<file path="src/rtl/interface_controller_out.sv">
// interface_controller_out
// Read side of the host command FIFO. Pops bytes through a two-entry
// read-return skid buffer (the FIFO has one cycle of read latency),
// decodes connect / disconnect / send_data commands, and streams
// send_data payloads to the parser with SOP/EOP and valid/ready flow control.
//
// Optional feature, enabled by defining CONN_TRACK_EN:
//   keeps a per-host connection bitmap. A send_data to an unconnected host
//   raises err_o, and its length and payload bytes are consumed and dropped.
//   A repeated connect, or a disconnect of an unconnected host, raises err_o
//   and still emits the event.
// In the default build (CONN_TRACK_EN undefined), every send_data frame is
// forwarded.
//
// HOST_ADDR_WIDTH must be 1..4. SKID_DEPTH must be 2.
module interface_controller_out #(
  parameter int HOST_ADDR_WIDTH = 4,
  parameter int SKID_DEPTH      = 2
) (
  input  logic                       clk,
  input  logic                       rst_n,
  input  logic                       empty_i,
  input  logic [7:0]                 data_i,
  output logic                       readreq_o,
  output logic                       connect_o,
  output logic                       disconnect_o,
  output logic [HOST_ADDR_WIDTH-1:0] host_addr_o,
  output logic                       msg_valid_o,
  input  logic                       msg_ready_i,
  output logic [7:0]                 msg_data_o,
  output logic                       msg_sop_o,
  output logic                       msg_eop_o,
  output logic [7:0]                 msg_len_o,
  output logic                       err_o
);

  typedef enum logic [1:0] {
    IDLE    = 2'd0,
    LEN     = 2'd1,
    PAYLOAD = 2'd2
  } state_t;

  localparam logic [2:0] OP_CONNECT    = 3'b000;
  localparam logic [2:0] OP_DISCONNECT = 3'b001;
  localparam logic [2:0] OP_SEND_DATA  = 3'b010;
  localparam logic [1:0] SKID_MAX      = 2'(SKID_DEPTH);

  state_t state;

  // Read-return skid buffer.
  logic [7:0] skid_mem [SKID_DEPTH];
  logic       wr_ptr;
  logic       rd_ptr;
  logic [1:0] skid_cnt;
  logic       in_flight;
  logic       active;  // low during reset, and for one cycle after, so no read is issued then

  logic [1:0] occupancy;
  logic       head_valid;
  logic [7:0] head_data;
  logic       out_free;
  logic       pop;
  logic       pop_mem;
  logic       push;
  logic [HOST_ADDR_WIDTH-1:0] cmd_addr;

  logic [7:0] byte_cnt;    // payload bytes still to load into the output register
  logic       first_byte;  // the next payload byte loaded is the first of its frame
  logic       drop;        // the current frame is being discarded

`ifdef CONN_TRACK_EN
  logic [2**HOST_ADDR_WIDTH-1:0] conn_map;
`else
  assign drop = 1'b0;
`endif

  // The head is the oldest buffered byte. When the buffer is empty, the head
  // is the byte arriving from the FIFO this cycle, which keeps the full
  // byte-per-cycle rate.
  assign occupancy  = skid_cnt + {1'b0, in_flight};
  assign head_valid = (skid_cnt != 2'd0) || in_flight;
  assign head_data  = (skid_cnt != 2'd0) ? skid_mem[rd_ptr] : data_i;
  assign cmd_addr   = head_data[3 +: HOST_ADDR_WIDTH];
  assign out_free   = !msg_valid_o || msg_ready_i;

  assign readreq_o  = active && !empty_i && (occupancy < SKID_MAX);

  // Decide whether the head byte is consumed this cycle.
  always_comb begin
    // NOTE: give every always_comb output a default first, so no path leaves it unassigned and infers a latch.
    pop = 1'b0;
    unique case (state)
      IDLE, LEN: pop = head_valid;
      PAYLOAD:   pop = head_valid && (byte_cnt != 8'd0) && (drop || out_free);
      default:   pop = 1'b0;
    endcase
  end

  // A returning byte is stored unless it is consumed through the bypass in the same cycle.
  assign pop_mem = pop && (skid_cnt != 2'd0);
  assign push    = in_flight && !((skid_cnt == 2'd0) && pop);

  // Skid buffer storage.
  // NOTE: the data array has no reset; the pointers and count decide which entries are valid.
  always_ff @(posedge clk) begin
    if (push) skid_mem[wr_ptr] <= data_i;
  end

  // Skid buffer pointers and count, the read-in-flight flag, and the startup gate.
  always_ff @(posedge clk or negedge rst_n) begin
    // NOTE: sequential state uses non-blocking assignments, so every register samples pre-edge values.
    if (!rst_n) begin
      wr_ptr    <= 1'b0;
      rd_ptr    <= 1'b0;
      skid_cnt  <= 2'd0;
      in_flight <= 1'b0;
      active    <= 1'b0;
    end else begin
      active    <= 1'b1;
      in_flight <= readreq_o;
      if (push)    wr_ptr <= ~wr_ptr;
      if (pop_mem) rd_ptr <= ~rd_ptr;
      skid_cnt <= skid_cnt + {1'b0, push} - {1'b0, pop_mem};
    end
  end

  // Command decoder and payload streamer; all outputs are registered.
  always_ff @(posedge clk or negedge rst_n) begin
    if (!rst_n) begin
      state        <= IDLE;
      connect_o    <= 1'b0;
      disconnect_o <= 1'b0;
      err_o        <= 1'b0;
      host_addr_o  <= '0;
      msg_valid_o  <= 1'b0;
      msg_data_o   <= 8'd0;
      msg_sop_o    <= 1'b0;
      msg_eop_o    <= 1'b0;
      msg_len_o    <= 8'd0;
      byte_cnt     <= 8'd0;
      first_byte   <= 1'b0;
`ifdef CONN_TRACK_EN
      drop         <= 1'b0;
      conn_map     <= '0;
`endif
    end else begin
      connect_o    <= 1'b0;
      disconnect_o <= 1'b0;
      err_o        <= 1'b0;

      // An accepted beat empties the output register unless a new byte is loaded below.
      if (msg_valid_o && msg_ready_i) begin
        msg_valid_o <= 1'b0;
        msg_sop_o   <= 1'b0;
        msg_eop_o   <= 1'b0;
      end

      unique case (state)
        IDLE: begin
          if (pop) begin
            if (head_data[7] || (head_data[2:0] > OP_SEND_DATA)) begin
              err_o <= 1'b1;
            end else begin
              host_addr_o <= cmd_addr;
              unique case (head_data[2:0])
                OP_CONNECT: begin
                  connect_o <= 1'b1;
`ifdef CONN_TRACK_EN
                  if (conn_map[cmd_addr]) err_o <= 1'b1;
                  conn_map[cmd_addr] <= 1'b1;
`endif
                end
                OP_DISCONNECT: begin
                  disconnect_o <= 1'b1;
`ifdef CONN_TRACK_EN
                  if (!conn_map[cmd_addr]) err_o <= 1'b1;
                  conn_map[cmd_addr] <= 1'b0;
`endif
                end
                default: begin
                  state <= LEN;
`ifdef CONN_TRACK_EN
                  drop <= !conn_map[cmd_addr];
                  if (!conn_map[cmd_addr]) err_o <= 1'b1;
`endif
                end
              endcase
            end
          end
        end

        LEN: begin
          if (pop) begin
            msg_len_o  <= head_data;
            byte_cnt   <= head_data;
            first_byte <= 1'b1;
            if (head_data == 8'd0) begin
              err_o <= 1'b1;
              state <= IDLE;
            end else begin
              state <= PAYLOAD;
            end
          end
        end

        PAYLOAD: begin
          if (pop) begin
            byte_cnt <= byte_cnt - 8'd1;
            if (!drop) begin
              msg_valid_o <= 1'b1;
              msg_data_o  <= head_data;
              msg_sop_o   <= first_byte;
              msg_eop_o   <= (byte_cnt == 8'd1);
              first_byte  <= 1'b0;
            end else if (byte_cnt == 8'd1) begin
              state <= IDLE;
            end
          end
          if (!drop && msg_valid_o && msg_ready_i && msg_eop_o) state <= IDLE;
        end

        default: state <= IDLE;
      endcase
    end
  end

endmodule
</file>
<file path="config.mk">
export PLATFORM = asap7
export DESIGN_NAME = interface_controller_out
export DESIGN_NICKNAME = d
export VERILOG_FILES = /design/src/rtl/interface_controller_out.sv
export SDC_FILE = /design/constraint.sdc
export NUM_CORES = 1
export LEC_CHECK = 0
export BUFFER_PORTS_ARGS = -buffer_cell BUFx4_ASAP7_75t_R
export CORE_UTILIZATION = 45
export CORNER = BC
export CTS_BUF_LIST = BUFx4_ASAP7_75t_R BUFx8_ASAP7_75t_R
export CTS_CLUSTER_DIAMETER = 20
export DETAILED_ROUTE_END_ITERATION = 16
export GPL_TIMING_DRIVEN = 0
export PLACE_DENSITY = 0.66
export SETUP_SLACK_MARGIN = 5.0
export SLEW_MARGIN = 10
export SYNTH_ARGS = -nofsm -noshare
export SYNTH_HDL_FRONTEND = slang
export SYNTH_SLANG_ARGS = --single-unit
</file>
<file path="constraint.sdc">
# times in ps, capacitances in fF
create_clock -name clk -period 349 [get_ports clk]
set_input_delay 34.9 -clock clk [delete_from_list [all_inputs] [get_ports clk]]
set_output_delay 34.9 -clock clk [all_outputs]
set_load 5 [all_outputs]
</file>
# Word-level counts from Yosys, hierarchy flattened

Memories as Yosys holds them, arrays and structs flattened.
Cells that the tools add are included.

Multiply operators: 0
Div/mod/pow operators: 0
Mux-type cells: 39
Reductions and logical operators: 29
Equality and inequality tests: 10
Add/subtract/negate cells: 4
Magnitude comparators: 2
Bitwise gates (word level): 3
Shifts and indexed selects: 0

Operator list:

| kind                                                                  | number |
|---|---|
| 1-bit two-way mux                                                     | 25 |
| 8-bit two-way mux                                                     | 3 |
| 8-bit one-hot mux with 2 select lines                                 | 1 |
| 2-bit two-way mux                                                     | 6 |
| 2-bit inequality test (second input constant)                         | 6 |
| 1-bit logical AND                                                     | 9 |
| 8-bit by 1-bit == test with 1-bit output (second input constant)      | 1 |
| 8-bit logical NOT                                                     | 1 |
| 8-bit nonzero test                                                    | 1 |
| 8-bit by 1-bit subtractor with 8-bit output (second input constant)   | 1 |
| 1-bit one-hot mux with 2 select lines                                 | 3 |
| 2-bit one-hot mux with 3 select lines                                 | 1 |
| 3-bit AND reduction                                                   | 2 |
| 5-bit AND reduction                                                   | 1 |
| 2-bit by 1-bit adder with 2-bit output                                | 2 |
| 2-bit logical NOT                                                     | 2 |
| 2-bit AND reduction                                                   | 2 |
| 2-bit nonzero test                                                    | 2 |
| 2-bit OR reduction                                                    | 2 |
| 3-bit by 1-bit == test with 1-bit output (second input constant)      | 1 |
| 3-bit by 2-bit > comparator with 1-bit output (second input constant) | 1 |
| 1-bit logical NOT                                                     | 3 |
| 3-bit logical NOT                                                     | 1 |
| 1-bit logical OR                                                      | 3 |
| 5 further kinds                                                       | 7 |

Bits in latches: 0
Bits in registers: 43
Word-level logic and storage cells: 105
Memory bits (read-only): 0
Output and inout port bits: 27
Memory bits (writable): 16
Memories kept: 1
Input port bits: 12

Memories:

| memory   | words | bits a word | read ports | clocked after memory_dff | wr ports | RTL line | text |
|---|---|---|---|---|---|---|---|
| skid_mem | 2     | 8           | 1          | 0                        | 1        | 51       | `logic [7:0] skid_mem [SKID_DEPTH];` |

# Logic depth before layout (Yosys ltp)

Gate-level depths: netlist (run 1).

Depth after elaboration: 10
Depth in mapped cells: 8
Gate-level depth less buffers: 5

# Least setup slack after synthesis (run 1)

OpenSTA, ideal clock, no wires.

Path type: register to register
Start point: register state[1]
End point: register byte_cnt[2]
Stages on the path, launching flop included: 8
Path slack: 137.3 ps
Clock period less this slack: 211.7 ps
Arrival time: 196.3 ps
Required time: 333.6 ps
Library setup time: 15.4 ps
Path buffers: 2
Cells stage by stage: DFFASRHQNx1 INVx1 AND4x1 BUFx3 NAND2x1 BUFx3 AND2x2 OAI22x1

Longest elaborated chain between the ends: 5
Elaborated cells on any way between the ends: 10
Classes of those cells: 4 x eq/ne; 2 x mux; 4 x reduce/logical

Ends and longest elaborated chain:

| item                                                                                 | RTL line | text |
|---|---|---|
| start: declaration                                                                   | 48       | `state_t state;` |
| start signal: assignment                                                             | 130      | `state <= IDLE;` |
| start signal: assignment                                                             | 181      | `state <= LEN;` |
| start signal: assignment                                                             | 199      | `state <= IDLE;` |
| 2-bit by 1-bit == test with 1-bit output / 2-bit logical NOT (equally long branches) | 92, 158  |  |
| 2-bit OR reduction                                                                   | 92       | `unique case (state)` |
| 1-bit one-hot mux with 2 select lines                                                | 92       |  |
| 2-bit inequality test (no source line)                                               | n/a      |  |
| 3-bit AND reduction (no source line)                                                 | n/a      |  |
| end signal: assignment                                                               | 195      | `byte_cnt <= head_data;` |
| end signal: assignment                                                               | 208      | `byte_cnt <= byte_cnt - 8'd1;` |
| end: declaration                                                                     | 67       | `logic [7:0] byte_cnt;` |

Parallel ways exist; a longest one is shown, timed or not.
A chain may end at the register's enable or synchronous reset.

# Worst setup path after layout (run 1)

Start point: register state[1]
End point: register wr_ptr

Longest elaborated chain between the ends: 6
Elaborated cells on any way between the ends: 8
Classes of those cells: 2 x eq/ne; 1 x mux; 5 x reduce/logical

Ends and longest elaborated chain:

| item                                                                                 | RTL line | text |
|---|---|---|
| 2-bit by 1-bit == test with 1-bit output / 2-bit logical NOT (equally long branches) | 92       |  |
| 2-bit OR reduction                                                                   | 92       |  |
| 1-bit one-hot mux with 2 select lines (*)                                            | 92       |  |
| 1-bit logical AND (*)                                                                | 101      | `assign push = in_flight && !((skid_cnt == 2'd0) && pop);` |
| 1-bit logical NOT (*)                                                                | 101      |  |
| 1-bit logical AND (*)                                                                | 101      |  |
| end signal: assignment                                                               | 121      | `if (push) wr_ptr <= ~wr_ptr;` |
| end: declaration                                                                     | 52       | `logic wr_ptr;` |

Mark *: on every way between the ends. The rest lies on a longest branch, timed or not.

==> flow_summary.toml, run 1 <==
[outcome]
status = "finished, final reports clean"

[global_route]
overflow = 0
grt_pass1_vias = 3115
grt_max_degree = 44
globalRouteTotalUtil_pct = 7.993
grt_pass1_wl_um = 1494

[sta]
rsz0062_at_grt = "no"
setup_viol = 0
post-route-min-period_ps = 239.1
drv_slew = 0
clock_skew_ps = 2.898
fin_tns_setup_ps = 0
slew_headroom_pct = 74.06
tightest_slew_ps = 83.00
hold_viol_final = 0
holdWs_ps = 2.106
fmax_mhz = 4183
timing.final.crit_share_pct = 68.50

[placed_design]
dp_cells = 489
port_buffers = 38
hpwl_um = 680
gp_congestion = 0.5291

[critical_path]
cp-start-kind = "register"
worstPathMaxFanout = 10
crit_path_end_kind = "register"
path_class = "register to register"
required_ps = 381
cp.arrival_ps = 271

[pwr]
internal_power_mw = 0.9563
ir_worst_vdd_mv = 6.796
p_sw_share_pct = 39.32
p_leak_nw = 29.10
p_seq_share_pct = 31.1
p_clk_share_pct = 12.5
p_comb_share_pct = 56.4
power.switching_mw = 0.6198
power_density_nw_per_um2 = 28470

[cts]
cts.clk_slew.worst_paths_ps = 15
clock_sinks = 59
clk_latency_ps = 45
cts_tree = "built"
cts_made_buffers = 9
htree_num_levels = 3
ctsResizeCount = 0
clock_path_buffers = 2
root_buffer = "BUFx4"

[logic_synthesis]
yosys_warnings = 1
ys_async_sr_fraction_pct = 72.88
ys_seq_area_share_pct = 45.87
yosysMostFrequentCell = "INVx1"
synth_area_leaders = "DFFASRHQNx1 36%, DFFHQNx1 10%, OA21x2 5.4%"
synth_area_leader_cell = "DFFASRHQNx1"
yosysTopAreaCellShare_pct = 35.66
synthTopCellsByCount = "48 x INVx1, 43 x DFFASRHQNx1, 24 x OA21x2, 21 x AO21x1"
synthFlopType = "DFFASRHQNx1"
syn_area_sq_um = 45.71
syn_area_per_cell_sq_um = 0.1369
synth_cell_types = 33
synth-seq-cells = 59
netlist_instances = 334

[finish]
fin_util_pct = 55.17
stdcell_count = 505
finalNetCount = 439
area_growth_pct = 21.12
drive_gt1_share_pct = 32.71
fill_cells = 551
diodes = 0

[floorplan]
die_h_um = 12.08
core_sq_um = 100.3
rows = 37
start_util_pct = 45.55
pin_count = 39
fp.dieW_um = 12.08
die-area_sq_um = 145.9

[flow_run]
drv_cap = 0

[routing]
via_count = 3334
drt-m2-wl_um = 363
drc = 0
viasPerCell = 6.602
antenna_left = 0
routedWlPerCell_um = 1.794
highest_layer = "M5"
firstDrtPassIters = 4
dr.first_iter.drc_count = 74
drt_wl_total_um = 906
wl_m3_um = 454
dr_wl_m4_um = 56

[worst_hold_path]
hold_path.class = "input pin to async pin"
[cell type report]
cell class                      count  area [sq um]  area share, %
Tap cell                           74         2.158          3.898
Tie cell                           44         1.925          3.476
Inverter                           48         2.100          3.792
Sequential cell                    59         20.97          37.87
Multi-Input combinational cell    203         20.54          37.11
Clock buffer                       13         1.545          2.792
Clock inverter                      2        0.1166         0.2107
Buffer                             23         2.056          3.713
Timing Repair Buffer               39         3.951          7.137
[worst paths after layout]
check,start,endpoint,slack [ps],cells after the start
max in group asynchronous,rst_n,msg_len_o[3]$_DFFE_PN0P_,325,1
setup reg to reg,state[1]$_DFFE_PN0P_,wr_ptr$_DFFE_PN0P_,110,6
hold / removal,rst_n,msg_data_o[5]$_DFFE_PN0P_,2,1
min in group clk,data_i[4],skid_mem[1][4]$_DFFE_PP_,10,3
setup / recovery,state[1]$_DFFE_PN0P_,wr_ptr$_DFFE_PN0P_,110,6
hold reg to reg,skid_mem[1][4]$_DFFE_PP_,skid_mem[1][4]$_DFFE_PP_,35,1
[routing by layer]
layer,vias up,global-route usage [%]
M1,1296,-
M2,1841,18.45
M3,158,15.73
M4,39,2.378
M5,0,2.711
M6,0,0
M7,-,0
[power by group through the flow]
stage               logic, mW  clock network (mW)  registers, mW
finish                  0.889               0.197          0.490
global placement        0.886                   0          0.497
global route            0.929               0.208          0.496
CTS                     0.893               0.200          0.490
floorplan               0.727                   0          0.489
detailed placement      0.890                   0          0.497
[state kept, by name (all words and copies together), names as in the netlist, 2 cells and up]
name and flops:
skid_mem 16, byte_cnt 8, msg_data_o 8, msg_len_o 8, state 2, host_addr_o 4, skid_cnt 2
[placed cells by master, fill, tap and decap left out, types with 14 or more instances in the layout]
| cell type | netlist | routed |
|---|---|---|
| NOR2x1 | 18 | 18 |
| DFFHQNx1 | 16 | 16 |
| AND3x1 | 18 | 18 |
| BUFx2 | 13 | 14 |
| NAND2x1 | 17 | 17 |
| DFFASRHQNx1 | 43 | 43 |
| OR3x1 | 14 | 14 |
| AO32x1 | 16 | 16 |
| BUFx4 | 0 | 48 |
| AO21x1 | 21 | 21 |
| TIEHIx1 | 1 | 44 |
| INVx1 | 48 | 48 |
| OA21x2 | 24 | 24 |
[per-stage QoR]
step	cell area, sq um	total power [mW]	setup slack, ps
floorplan	47.59	1.216	137.3
global placement	53.63	1.383	115.9
detailed placement	53.63	1.388	115.1
CTS	55.36	1.583	109.9
global route	55.36	1.634	101.3
finish	55.36	1.576	109.9
[worst max-delay path: stages, from the launching register on]
cell and delay, ps:
DFFASRHQNx1 55, INVx1 35, AND4x1 34, AO21x2 27, NAND2x1 19, BUFx3 25, XNOR2x2 23
[kinds of logic (layout without fill, tap and decap cells)]
kind of cell | count (synthesis) | after routing | share of synthesized area, %
simple gates | 108 | 108 | 21.79
compound gates | 92 | 92 | 22.11
buf+inv | 71 | 125 | 9.091
flops | 59 | 59 | 45.87
xor+xnor | 3 | 3 | 1.053
other cells | 1 | 44 | 0.09569
[timing repair]
item | CTS | global route
hold buffers | 1 | 0
hold endpoints to repair | 1 | 0
setup buffers | 0 | 0
No activity file was read; power rests on OpenSTA's default activity.
==> run 2, diff against run 1 <==
- ABC_AREA: default -> 1
- PLACE_DENSITY: 0.66 -> 0.68
- clock period: 349 -> 210 ps (I/O delays scaled with it)
==> run 2 against run 1 <==
  * The run now ends with setup timing unresolved
  * Global-route usage shrank 0.38 points
  * Total power is 100% higher
  * Sequential cell count did not move
  * Non-clock buffer count is 42 higher
  * Sequential power increased by 74%
  * First-iteration DRC count shrank 69%
  * Cell count up 13%
  * Final area grew 11%
  * Critical path depth rose by 6
  * Critical path type unchanged
  * Critical endpoint is now skid_mem[0][3]$_DFFE_PP_
  * Largest cell class is now multi-input gates
  * Highest routed layer unchanged
==> flow_summary.toml, run 2 <==
[finish]
drive_gt1_share_pct = 39.60
regMostFlops = "skid_mem"
finalNetCount = 502
largest_reg_flops = 16
layout_common_cells = "48 x BUFx4, 44 x INVx1, 44 x TIEHIx1"
fin_area_sq_um = 61.72
final_common_cell = "BUFx4"
area_growth_pct = 34.13
diodes = 0

[cts]
clock_sinks = 59
cts.clk_slew.worst_paths_ps = 15
cts_tree = "built"
clock_path_buffers = 2
clk_latency_ps = 46
htree_num_levels = 3
root_buffer = "BUFx4"
cts_made_buffers = 9

[logic_synthesis]
synthFlopType = "DFFASRHQNx1"
yosys_warnings = 1
synth_area_leaders = "DFFASRHQNx1 35%, DFFHQNx1 10%, NAND2x1 8.7%"
syn_area_per_cell_sq_um = 0.1349
synthTopCellsByCount = "51 x INVx1, 46 x NAND2x1, 43 x DFFASRHQNx1, 40 x NOR2x1, 35 x AO21x1"
synth-seq-cells = 59
synth_area_leader_cell = "DFFASRHQNx1"
yosysTopAreaCellShare_pct = 35.42
syn_area_sq_um = 46.01
ys_async_sr_fraction_pct = 72.88
ys_seq_area_share_pct = 45.56
yosysMostFrequentCell = "INVx1"
synth_cell_types = 31
netlist_instances = 341

[sta]
hold_viol_final = 0
holdWs_ps = 5.039
timing.final.crit_share_pct = 101.0
post-route-min-period_ps = 212.1
tightest_slew_ps = 89.78
clock_skew_ps = 3.100
setup_viol = 8
rsz0062_at_grt = "yes"
fin_tns_setup_ps = -7.339
worst_slack_ps = -2.052
slew_headroom_pct = 71.94
fmax_mhz = 4716
drv_slew = 0

[floorplan]
fp.dieW_um = 12.11
start_util_pct = 45.86
pin_count = 39
core_sq_um = 100.3
die-area_sq_um = 146.7
rows = 37
die_h_um = 12.11

[routing]
routedWlPerCell_um = 1.510
drt_wl_total_um = 859
drt-m2-wl_um = 346
dr_wl_m4_um = 52
drc = 0
highest_layer = "M5"
via_count = 3248
dr.first_iter.drc_count = 23
antenna_left = 0
wl_m3_um = 436
viasPerCell = 5.708
firstDrtPassIters = 3

[outcome]
violations = "setup timing"
status = "finished, violations left"

[critical_path]
path_cells = "BUFx6f -> NAND2x2 -> BUFx6f -> NOR2x2 -> NOR2x2 -> INVx3 -> OAI21x1 -> AOI21x1 -> NAND2x2 -> BUFx6f -> NAND2x1 -> OA21x2"
cp-start-kind = "register"
cpMostUsedCell = "BUFx6f"
max_stage_delay_ps = 43
path_delay_family = "buffers and inverters"
cp.arrival_ps = 251
critical-path-slowest-cell = "DFFASRHQNx1"
crit_path_end_kind = "register"
required_ps = 249
path_buf_inv = 4
worstPathMaxFanout = 6
path_class = "register to register"

[placed_design]
dpl-instance-area_sq_um = 54.02
port_buffers = 38
place_ws_ps = -34.49
gp_congestion = 0.5183
hpwl_um = 600.9

[flow_run]
drv_cap = 0

[global_route]
globalRouteTotalUtil_pct = 7.608
grt_pass1_wl_um = 1442
overflow = 0
grt_max_degree = 44
grt_pass1_vias = 3152

[pwr]
power_density_nw_per_um2 = 51230
ir_worst_vdd_mv = 14.57
p_leak_nw = 34.35

[worst_hold_path]
hold_path.class = "input pin to register"
-- run 2: changes by cell type after synthesis, moves of 5 or more --
cell,previous run,this run
NAND2x2,1,6
NAND2x1,17,46
OR2x2,12,4
AND3x1,18,5
AO21x1,21,35
BUFx2,13,3
NOR2x1,18,40
OAI21x1,2,19
OA211x2,13,3
OR4x1,11,1
OR3x1,14,0
AO32x1,16,0
-- run 2: what timing repair did --
action / in CTS / in global routing
setup buffers: 30 / 14
endpoints found under the setup margin: 49 / 33
pin swaps: 40 / 18
endpoints found under the hold margin: 60 / 12
gates cloned: 1 / 1
gates resized for setup: 21 / 12
hold buffers: 10 / 1
-- run 2: kinds of logic after synthesis --
kind of cell,Yosys count,share of synthesized area [%]
AO/OA/AOI/OAI,94,21.07
XOR/XNOR,3,1.046
buffers and inverters,66,7.763
other,1,0.09506
flip-flops,59,45.56
AND/OR/NAND/NOR,118,24.46
-- run 2: layer usage --
metal / up-vias / track usage [%]
M1: 1330 / -
M3: 132 / 15.87
M4: 29 / 1.810
M7: - / 0
M5: 0 / 2.599
M6: 0 / 0
M2: 1757 / 16.83
-- run 2: power by group --
group | internal [mW] | total [mW] | switching [mW] | leakage, nW
Combinational | 0.965 | 2.01 | 1.05 | 26.1
Clock | 0.135 | 0.296 | 0.161 | 1.07
Sequential | 0.717 | 0.852 | 0.135 | 7.18
Total | 1.82 | 3.16 | 1.34 | 34.4
-- run 2: worst paths after layout --
path,slack [ps],to,cells after the start,from
max,-2,skid_mem[0][3]$_DFFE_PP_,12,skid_cnt[0]$_DFF_PN0_
min,5,msg_valid_o$_DFF_PN0_,4,msg_ready_i
max reg2reg,-2,skid_mem[0][3]$_DFFE_PP_,12,skid_cnt[0]$_DFF_PN0_
min reg2reg,44,in_flight$_DFF_PN0_,2,active$_DFF_PN0_
max in group asynchronous,176,host_addr_o[1]$_DFFE_PN0P_,3,rst_n
min in group asynchronous,6,skid_cnt[0]$_DFF_PN0_,3,rst_n
-- run 2: tightest hold or removal path: stages --
cell     delay [ps]
BUFx4            15
NOR2x1           10
INVx1            10
NAND2x1           7
-- run 2: per-stage QoR --
step,instances,utilization (%),power (mW)
2_1_floorplan,384,-,2.213
3_3_place_gp,496,53.84,2.499
3_5_place_dp,496,53.84,2.511
4_1_cts,553,59.58,3.027
5_1_grt,569,61.51,3.276
6_report,569,61.51,3.162
-- run 2: area by class of cell --
type,count,area (sq um)
Sequential cell,59,20.97
Timing Repair Buffer,95,9.273
Fill cell,551,38.62
Inverter,57,2.829
Tap cell,74,2.158
Clock inverter,5,0.3499
Clock buffer,11,1.123
Buffer,9,1.050
Tie cell,44,1.925
Multi-Input combinational cell,215,22.05
==> run 3, diff against run 2 <==
- CELL_PAD_IN_SITES_DETAIL_PLACEMENT: default -> 1
- CELL_PAD_IN_SITES_GLOBAL_PLACEMENT: default -> 2
- CORE_UTILIZATION: 45 -> 36
- PLACE_DENSITY: 0.68 -> default
- PLACE_DENSITY_LB_ADDON: default -> 0.1
==> run 3 against run 2 <==
  * Largest power group unchanged
  * The run still ends with setup timing unresolved
  * Critical path type unchanged
  * Cell count is 1.4% higher
  * First-iteration DRC count is 87% higher
  * Final area is 0.17% higher
==> flow_summary.toml, run 3 (synthesis gave the netlist of run 2 again) <==
[outcome]
status = "finished, violations left"
violations = "setup timing"

[critical_path]
path_class = "register to register"
crit_path_end_kind = "register"
cp-start-kind = "register"
worstPathMaxFanout = 6
required_ps = 248
cp.arrival_ps = 251

[floorplan]
pin_count = 39
die_h_um = 13.31
die-area_sq_um = 177.0
start_util_pct = 37.01
core_sq_um = 124.3
fp.dieW_um = 13.31
rows = 41

[finish]
largest_reg_flops = 16
area_growth_pct = 34.35
diodes = 0
layout_common_cells = "46 x NAND2x1, 46 x BUFx4, 44 x TIEHIx1"
finalNetCount = 502
drive_gt1_share_pct = 38.38
multi_input_area_sq_um = 21.71
fin_area_sq_um = 61.82
fill_cells = 897
regMostFlops = "skid_mem"
fin_util_pct = 49.72
regArea_sq_um = 20.97
stdcell_count = 577

[cts]
root_buffer = "BUFx4"
clock_sinks = 59
cts_tree = "built"
cts.clk_slew.worst_paths_ps = 15
clk_latency_ps = 46
cts_made_buffers = 9
htree_num_levels = 3
clock_path_buffers = 2

[sta]
slew_headroom_pct = 66.22
setup_viol = 9
tightest_slew_ps = 108.1
timing.final.crit_share_pct = 101.2
worst_slack_ps = -2.528
holdWs_ps = 4.038
post-route-min-period_ps = 212.5
rsz0062_at_grt = "yes"
hold_viol_final = 0
fin_tns_setup_ps = -15.75
clock_skew_ps = 3.322
fmax_mhz = 4705
drv_slew = 0

[pwr]
p_total_mw = 3.197
p_clk_share_pct = 9.9
power.switching_mw = 1.365
ir_worst_vdd_mv = 18.40
p_leak_nw = 33.96
p_comb_share_pct = 63.7
internal_power_mw = 1.831
power_density_nw_per_um2 = 51710
p_sw_share_pct = 42.71
p_seq_share_pct = 26.3

[worst_hold_path]
hold_path.class = "input pin to async pin"

[routing]
drt-m2-wl_um = 418
viasPerCell = 5.780
via_count = 3335
wl_m3_um = 511
firstDrtPassIters = 2
drt_wl_total_um = 990
antenna_left = 0
drc = 0
dr_wl_m4_um = 43
routedWlPerCell_um = 1.716
dr.first_iter.drc_count = 43

[global_route]
grt_pass1_wl_um = 1598
grt_pass1_vias = 3261
grt_max_degree = 43
overflow = 0
globalRouteTotalUtil_pct = 7.140

[placed_design]
place_ws_ps = -35.93
dp_cells = 504
hpwl_um = 674.7
gp_congestion = 0.5153
port_buffers = 38
dpl-instance-area_sq_um = 54.25

[flow_run]
drv_cap = 0
-- run 3: cell count changes in the layout (fill, tap and decap cells not counted), moves of 2 or more --
cell     before  now
BUFx4f        4    2
NAND2x2      14    6
BUFx8         0    2
BUFx4        48   46
INVx3         4    6
BUFx6f       13   15
NAND2x1      38   46
-- run 3: path summary, 6_finish.rpt --
check,start,end,slack (ps),cells after the start
worst max-delay path,skid_cnt[0]$_DFF_PN0_,skid_mem[1][3]$_DFFE_PP_,-3,12
worst max register to register,skid_cnt[0]$_DFF_PN0_,skid_mem[1][3]$_DFFE_PP_,-3,12
max in group asynchronous,rst_n,skid_cnt[0]$_DFF_PN0_,161,4
worst min register to register,skid_mem[0][1]$_DFFE_PP_,skid_mem[0][1]$_DFFE_PP_,45,2
worst min-delay path,rst_n,rd_ptr$_DFFE_PN0P_,4,3
min in group clk,msg_ready_i,msg_valid_o$_DFF_PN0_,6,4
-- run 3: power by group through the flow --
| stage | logic [mW] | clock network (mW) | registers [mW] |
|---|---|---|---|
| final | 2.04 | 0.317 | 0.842 |
| after global routing | 2.13 | 0.336 | 0.854 |
| after floorplan | 1.36 | 0 | 0.858 |
| after CTS | 1.98 | 0.322 | 0.843 |
| after global placement | 1.65 | 0 | 0.872 |
| after detailed placement | 1.66 | 0 | 0.873 |
-- run 3: cell type report --
cell class	count	share of cell area, %
clock inverters	5	0.5189
clock buffers	11	2.052
plain buffers	9	1.745
flip-flops and latches	59	33.92
tie cells	44	3.113
inverters	57	4.646
multi-input cells	215	35.12
repair buffers	95	15.02
well taps	82	3.868
-- run 3: metal layers --
metal / track usage (%) / share of wire [%]
M7: 0 / 0
M6: 0 / 0
M5: 1.693 / 1.6
M4: 1.991 / 4.3
M3: 15.22 / 52
M2: 15.89 / 42
-- run 3: worst max-delay path, stage by stage, from the launching register on --
cell,delay [ps]
DFFASRHQNx1,43
BUFx6f,15
NAND2x2,7
BUFx6f,17
NOR2x2,11
NOR2x2,10
INVx3,8
OAI21x1,12
AOI21x1,22
NAND2x2,13
BUFx6f,19
NAND2x1,8
OA21x2,16
-- run 3: timing repair --
item	4_1_cts	5_1_grt
hold buffers	11	1
setup buffers	38	5
hold endpoints to repair	60	2
pin swaps	19	9
endpoints found under the setup margin	49	39
gates resized for setup	19	8
cloned	2	0
